### src/rtl/ud_counter_pkg.sv
// rtl/ud_counter_pkg.sv - shared constants and helpers for the ud_counter up/down counter
package ud_counter_pkg;

    localparam int UD_COUNTER_WIDTH_DEF = 4;

    localparam logic DIR_DOWN = 1'b0;
    localparam logic DIR_UP   = 1'b1;

    // Computed in 33 bits so that width=32 does not overflow the shift.
    function automatic logic [31:0] ud_all_ones(input int unsigned width);
        logic [32:0] v;
        v = (33'd1 << width) - 33'd1;
        return v[31:0];
    endfunction

endpackage

### src/rtl/ud_counter_step.sv
// rtl/ud_counter_step.sv - combinational next-count and terminal-count logic (UD_COUNTER_SAT_EN selects saturate vs wrap)
module ud_counter_step
    import ud_counter_pkg::*;
#(
    parameter int WIDTH = UD_COUNTER_WIDTH_DEF
) (
    input  logic [WIDTH-1:0] cnt,
    input  logic             e,
    input  logic             u,
    output logic [WIDTH-1:0] cnt_next,
    output logic             tc
);

    localparam logic [31:0]      CNT_MAX_32 = ud_all_ones(WIDTH);
    localparam logic [WIDTH-1:0] CNT_MAX    = CNT_MAX_32[WIDTH-1:0];

`ifdef UD_COUNTER_SAT_EN
    localparam logic SAT_EN = 1'b1;
`else
    localparam logic SAT_EN = 1'b0;
`endif

    logic at_max;
    logic at_zero;

    assign at_max  = (cnt == CNT_MAX);
    assign at_zero = (cnt == '0);

    // Tc marks the boundary the next enabled edge crosses: wrap point or saturation point.
    assign tc = e & (((u == DIR_UP) & at_max) | ((u == DIR_DOWN) & at_zero));

    always_comb begin
        cnt_next = cnt;
        if (e) begin
            if (u == DIR_UP) begin
                cnt_next = (at_max && SAT_EN) ? cnt : cnt + 1'b1;
            end else begin
                cnt_next = (at_zero && SAT_EN) ? cnt : cnt - 1'b1;
            end
        end
    end

endmodule

### src/rtl/ud_counter.sv
// rtl/ud_counter.sv - up/down counter top: async-reset count register around ud_counter_step (option macro UD_COUNTER_SAT_EN)
module ud_counter
    import ud_counter_pkg::*;
#(
    parameter int WIDTH = UD_COUNTER_WIDTH_DEF
) (
    input  logic             Clk,
    input  logic             Rst,
    input  logic             E,
    input  logic             U,
    output logic [WIDTH-1:0] Cnt,
    output logic             Tc
);

    logic [WIDTH-1:0] cnt_q;
    logic [WIDTH-1:0] cnt_d;

    ud_counter_step #(
        .WIDTH(WIDTH)
    ) u_step (
        .cnt      (cnt_q),
        .e        (E),
        .u        (U),
        .cnt_next (cnt_d),
        .tc       (Tc)
    );

    always_ff @(posedge Clk or negedge Rst) begin
        if (!Rst) begin
            cnt_q <= '0;
        end else begin
            cnt_q <= cnt_d;
        end
    end

    assign Cnt = cnt_q;

endmodule

### config.mk
export PLATFORM = asap7
export DESIGN_NAME = ud_counter
export DESIGN_NICKNAME = d
export VERILOG_FILES = /design/src/rtl/ud_counter_pkg.sv /design/src/rtl/ud_counter_step.sv /design/src/rtl/ud_counter.sv
export SDC_FILE = /design/constraint.sdc
export NUM_CORES = 1
export LEC_CHECK = 0
export ABC_AREA = 0
export BUFFER_PORTS_ARGS = -buffer_cell BUFx2_ASAP7_75t_R
export CORE_AREA = 1 1 5.1 5.3
export CORNER = TC
export DETAILED_ROUTE_END_ITERATION = 10
export DIE_AREA = 0 0 6.1 6.3
export GPL_TIMING_DRIVEN = 0
export HOLD_SLACK_MARGIN = 2.0
export PLACE_DENSITY = 0.45
export SETUP_SLACK_MARGIN = 50.0
export SLEW_MARGIN = 0
export SYNTH_ARGS = -nofsm -noshare
export SYNTH_HDL_FRONTEND = slang
export SYNTH_SLANG_ARGS = --single-unit
### constraint.sdc
# times in ps, capacitances in fF
create_clock -name Clk -period 270 [get_ports Clk]
set_input_delay 54 -clock Clk [delete_from_list [all_inputs] [get_ports Clk]]
set_output_delay 54 -clock Clk [all_outputs]
set_load 1 [all_outputs]
==> key figures, run 1 <==
STA
  • Period minus WS final: between 200 and 250 ps
  • Final hold violation count: 0
  • Skew final: 1.29 ps
  • Final Setup Violations: 0
  • RSZ-0062 raised after global routing: true
  • Final WS setup: 22.6 ps
  • Fin. max-slew vios: 0
  • Final worst-path cycle share: 0.916
  • Max Clk Rate: ~4000 MHz
  • Final setup TNS: 0 ps
  • Slew @ Worst Pin: between 40 and 50 ps
  • Rel. slew slack: 0.858

Logic synthesis
  • Yosys top cell by area: DFFASRHQNx1
  • Post-Syn Instances: 25
  • Cell variety after synth: 14
  • Syn. warnings: 1
  • Most frequent cell after synthesis: DFFASRHQNx1
  • Synth top area cells: DFFASRHQNx1 (41%), XNOR2x2 (8.8%), OA21x2 (8.4%)
  • Top cells by count, synth: DFFASRHQNx1 (4), INVx2 (3), OA21x2 (3)
  • Dominant synthesized flop cell: DFFASRHQNx1
  • Avg Inst Size Synth: 0.146 um^2
  • Proportion of netlist area held by the largest area contributor: 0.414
  • Synth async-reset ratio: 1.00
  • Flops & latches, synth: 4
  • Synthesized cell area: roughly 3.7 um^2
  • Seq/Total Area, Yosys: 0.414

CTS
  • # hold bufs at CTS: 0
  • CTS tree: done
  • CTS H-Tree Depth: 1
  • Clock Path Buffers: 2
  • Worst skew pair latency: approximately 34 ps
  • CTS Root Cell: BUFx2
  • Sink Count: 4
  • Clk slew on worst S/H paths: ~9.0 ps
  • TritonCTS Buffers: 3

Power and ir drop
  • PwrDens: 24300 nW/um^2
  • Pleak: 0.00430 uW
  • Peak VDD IR: 3120 uV

Route
  • Iter 0 DRT Violations: 4
  • Routed WL: ~75 um
  • Via count: 283
  • WL/cell: 1.00 um
  • Pre-antenna DRT Iters: 2
  • Via/cell ratio: about 3.8
  • ANT nets after route: 0
  • Post-route DRC: 0

Layout
  • Total Nets Final: 52
  • Syn-to-layout area delta: 68.9%
  • Share of cells above drive strength 1: 0.644
  • FILL cells: 97
  • Antenna diodes: 0
  • Number of flip-flops under the largest register name: 4

Die
  • Row cnt: 15
  • Top-Level Pins: 9
  • Starting density of the core: 0.223
  • Die Y: roughly 6.3 um
  • Die W: between 6 and 7 um
  • Core Region: 16.4 um^2
  • Die area: 38.4 um^2

Setup path
  • CP max stage delay: 64 ps
  • Crit path DAT: about 190 ps
  • Endpoint class of the critical path: primary output
  • CP required: roughly 220 ps
  • Crit-path max FO: 3
  • Slowest CP cell: DFFASRHQNx1
  • Startpoint types: register
  • CP Class: reg2out
  • Critical Path, Cell by Cell: OR5x1 > INVx1 > OA21x2 > BUFx3

Placement
  • Final Wtd Congestion: approximately 0.48
  • IO Port Bufs: 8
  • DP Worst Slack: ~35 ps
  • Hpwl dp: approximately 54 um

Global route
  • Wire length of the first global-routing pass: 125 um
  • Total global routing track utilization: 0.0273
  • Largest net degree at the start of global routing: 7
  • Vias in the first global route: 303
  • GRT overflow: 0

Job
  • # Max-Cap Violations: 0

Outcome
  • Status: finished, final reports clean

Hold path
  • Hold WC Path Type: in2async
## worst max-delay path, delay by kind of cell (launching register included)
kind,cells,cell delay [ps]
compound gates,1,20
buf+inv,2,26
simple gates,1,50
flops,1,64
## area by class of cell
type	count	area [um^2]	share of cell area
clock buffer	3	0.219	0.0354
inverter	6	0.394	0.0637
multi-input combinational	14	1.75	0.283
sequential	4	1.52	0.245
tap	30	0.875	0.142
tie	4	0.175	0.0283
timing repair buffer	14	1.25	0.203
## cells by family after synthesis
logic type / after synthesis / synth area share
buffers and inverters: 6 / 0.0956
and+or+nand+nor: 6 / 0.159
xor gates and xnor gates: 4 / 0.179
DFF: 4 / 0.414
AOI/OAI and AO/OA: 3 / 0.0837
adders and majority gates: 1 / 0.0558
other: 1 / 0.0120
## what timing repair did
item / in CTS / in global routing
gates resized for setup: 5 / 3
setup buffers: 6 / 0
hold endpoints to repair: 0 / 0
pin swaps: 4 / 1
setup endpoints to repair: 2 / 4
## final timing paths
check	from	to	slack, ps	cells after the start
setup / recovery	Cnt[2]	Tc	23	4
hold / removal	Rst	Cnt[3]	12	1
setup reg to reg	Cnt[0]	Cnt[2]	37	7
hold reg to reg	Cnt[3]	Cnt[3]	78	2
max in group asynchronous	Rst	Cnt[2]	243	1
min in group Clk	E	Cnt[1]	55	3
## placed cells by master, fill, tap and decap left out, types with 2 or more instances in the layout
cell,count
AND4x1,2
BUFx6f,2
OA21x2,3
INVx1,2
BUFx3,6
DFFASRHQNx1,4
INVx2,2
AND2x2,2
BUFx2,9
TIEHIx1,4
XNOR2x2,2
## where the power goes
group | internal, uW | leakage, uW | switching (uW) | total [uW]
sequential | 32.3 | 0.000731 | 7.50 | 39.8
combinational | 56.1 | 0.00337 | 36.6 | 92.7
clock | 11.1 | 0.000205 | 6.25 | 17.4
## per-layer routing
metal,vias to the layer above,routed length (um),track usage
M7,-,0,0
M6,0,0,0
M5,0,2,0.0196
M4,3,7,0.0115
M3,15,35,0.0480
M2,155,29,0.0566
M1,110,-,-
## stage by stage
stage	utilization	total power [uW]	cells	hold WS, ps	area (um^2)
after detailed placement	0.320	104	66	49.0	5.25
after CTS	0.372	147	75	12.1	6.09
after floorplan	-	87.3	28	32.8	3.79
after global placement	0.320	103	66	49.1	5.25
final	0.377	150	75	12.3	6.18
after global routing	0.377	156	75	10.7	6.18
Power figures use the tool's default switching activity.
==> inputs of run 2 (changes only) <==
- CAP_MARGIN: default -> 20
- SETUP_SLACK_MARGIN: 50.0 -> 30.0
==> run 2 against run 1 <==
Compared with the run above: fmax increased by 0.14%; design area decreased by 5.7%; worst setup slack improved by 0.35 ps; critical path depth unchanged; critical endpoint unchanged; largest cell class unchanged; largest power group unchanged.
==> key figures, run 2 (synthesized netlist as in run 1, its figures left out) <==
Power and ir drop
  • PwrDens: 23100 nW/um^2
  • Total power: between 100 and 150 uW
  • Pleak: roughly 0.0038 uW
  • Peak VDD IR: 3130 uV

STA
  • Skew final: approximately 1.0 ps
  • Final setup TNS: 0 ps
  • Max Clk Rate: between 4000 and 5000 MHz
  • Final Setup Violations: 0
  • Final worst-path cycle share: 0.915
  • Slew @ Worst Pin: ~45 ps
  • Period minus WS final: ~250 ps
  • RSZ-0062 raised after global routing: true
  • Rel. slew slack: 0.858
  • WHS: roughly 12 ps
  • Final hold violation count: 0
  • Fin. max-slew vios: 0

Setup path
  • CP required: approximately 220 ps
  • Startpoint types: register
  • End of the worst register-to-register path: Cnt[2]
  • Bufs and invs on worst path: 2
  • Reg2reg path depth: 6
  • Critical Path, Cell by Cell: OR5x1 > INVx1 > OA21x2 > BUFx3
  • Endpoint class of the critical path: primary output
  • CP Class: reg2out
  • Reg2reg start: Cnt[0]
  • Crit-path max FO: 3
  • CP delay by family, top: flip-flops
  • CP max stage delay: about 63 ps
  • Slowest CP cell: DFFASRHQNx1
  • Crit path DAT: a little under 200 ps
  • R2r setup slk: about 45 ps

Global route
  • Wire length of the first global-routing pass: roughly 120 um
  • Vias in the first global route: just under 300
  • GRT overflow: 0
  • Largest net degree at the start of global routing: 7
  • Total global routing track utilization: 0.0270

CTS
  • Clk slew on worst S/H paths: 9 ps
  • Sink Count: 4
  • CTS H-Tree Depth: 1
  • CTS tree: done
  • TritonCTS Buffers: 3
  • CTS Root Cell: BUFx2
  • # hold bufs at CTS: 0
  • Clock Path Buffers: 2
  • Worst skew pair latency: 34 ps

Placement
  • Hpwl dp: 54.4 um
  • Final Wtd Congestion: ~0.48
  • IO Port Bufs: 8

Job
  • # Max-Cap Violations: 0

Layout
  • Most common cell after layout, fill and taps aside: BUFx2
  • Syn-to-layout area delta: 59.3%
  • Number of flip-flops under the largest register name: 4
  • Most frequent cells in the layout: BUFx2 (10), BUFx3 (5), DFFASRHQNx1 (4), TIEHIx1 (4)
  • Total Nets Final: 50
  • Antenna diodes: 0
  • Share of cells above drive strength 1: 0.628

Die
  • Die W: just over 6 um
  • Core Region: 16.4 um^2
  • Top-Level Pins: 9
  • Die area: around 38 um^2
  • Row cnt: 15
  • Starting density of the core: 0.223
  • Die Y: between 6 and 7 um

Route
  • Iter 0 DRT Violations: 4
  • WL/cell: approximately 0.96 um
  • Via count: ~260
  • Pre-antenna DRT Iters: 2
  • Routed WL: approximately 70 um
  • Post-route DRC: 0
  • ANT nets after route: 0
  • Via/cell ratio: 3.58

Hold path
  • Hold WC Path Type: in2async

Outcome
  • Status: finished, final reports clean
## run 2: changes by cell type in the layout (fill, tap and decap cells not counted), sizes merged
cell  previous run  this run
BUF             17        15
## run 2: metrics by stage
| stage | setup slack (ps) | instances | area [um^2] | utilization |
|---|---|---|---|---|
| final | 22.9 | 73 | 5.83 | 0.356 |
| after global routing | 15.8 | 73 | 5.83 | 0.356 |
| after CTS | 21.8 | 73 | 5.83 | 0.356 |
| after detailed placement | 35.2 | 66 | 5.25 | 0.320 |
| after global placement | 36.1 | 66 | 5.25 | 0.320 |
| after floorplan | 58.1 | 28 | 3.79 | - |
## run 2: worst max-delay path by stage
| stage | from | to | slack, ps | cells past startpoint |
|---|---|---|---|---|
| after global placement | U | Tc | 36 | 6 |
| after global routing | Cnt[2] | Tc | 16 | 4 |
| after floorplan | Cnt[0] | Cnt[2] | 58 | 5 |
| after detailed placement | U | Tc | 35 | 6 |
| after CTS | Cnt[2] | Tc | 22 | 4 |
| final | Cnt[2] | Tc | 23 | 4 |
## run 2: worst register-to-register path, stage delays in order, from the launching register on
cell and delay [ps]:
DFFASRHQNx1 64, BUFx3 28, INVx2 13, FAx1 22, XOR2x2 38, AND2x2 20, XNOR2x2 34
## run 2: what timing repair did
action / in CTS / in global routing
hold endpoints to repair: 0 / 0
endpoints found under the setup margin: 1 / 1
pin swaps: 1 / 0
setup buffers: 4 / 0
gates resized for setup: 1 / 0
## run 2: layout make-up
| type | count | area [um^2] |
|---|---|---|
| Inverter | 6 | 0.350 |
| Tie cell | 4 | 0.175 |
| Sequential cell | 4 | 1.52 |
| Multi-Input combinational cell | 14 | 1.75 |
| Tap cell | 30 | 0.875 |
| Fill cell | 93 | 10.6 |
| Clock buffer | 3 | 0.219 |
| Timing Repair Buffer | 12 | 0.948 |
## run 2: where the power goes
part           internal (uW)  switching [uW]  leakage, uW  total (uW)
clock network           11.1            6.40     0.000205        17.5
registers               32.3            7.41     0.000731        39.7
logic                   45.1            32.2      0.00285        77.3
total                   88.5            46.0      0.00378         135
## run 2: metal layers
layer,global-route usage,routed length (um),share of wire
M7,0,0,0
M6,0,0,0
M3,0.0456,32,0.46
M4,0.0103,6,0.086
M2,0.0588,29,0.41
M5,0.0196,2,0.029
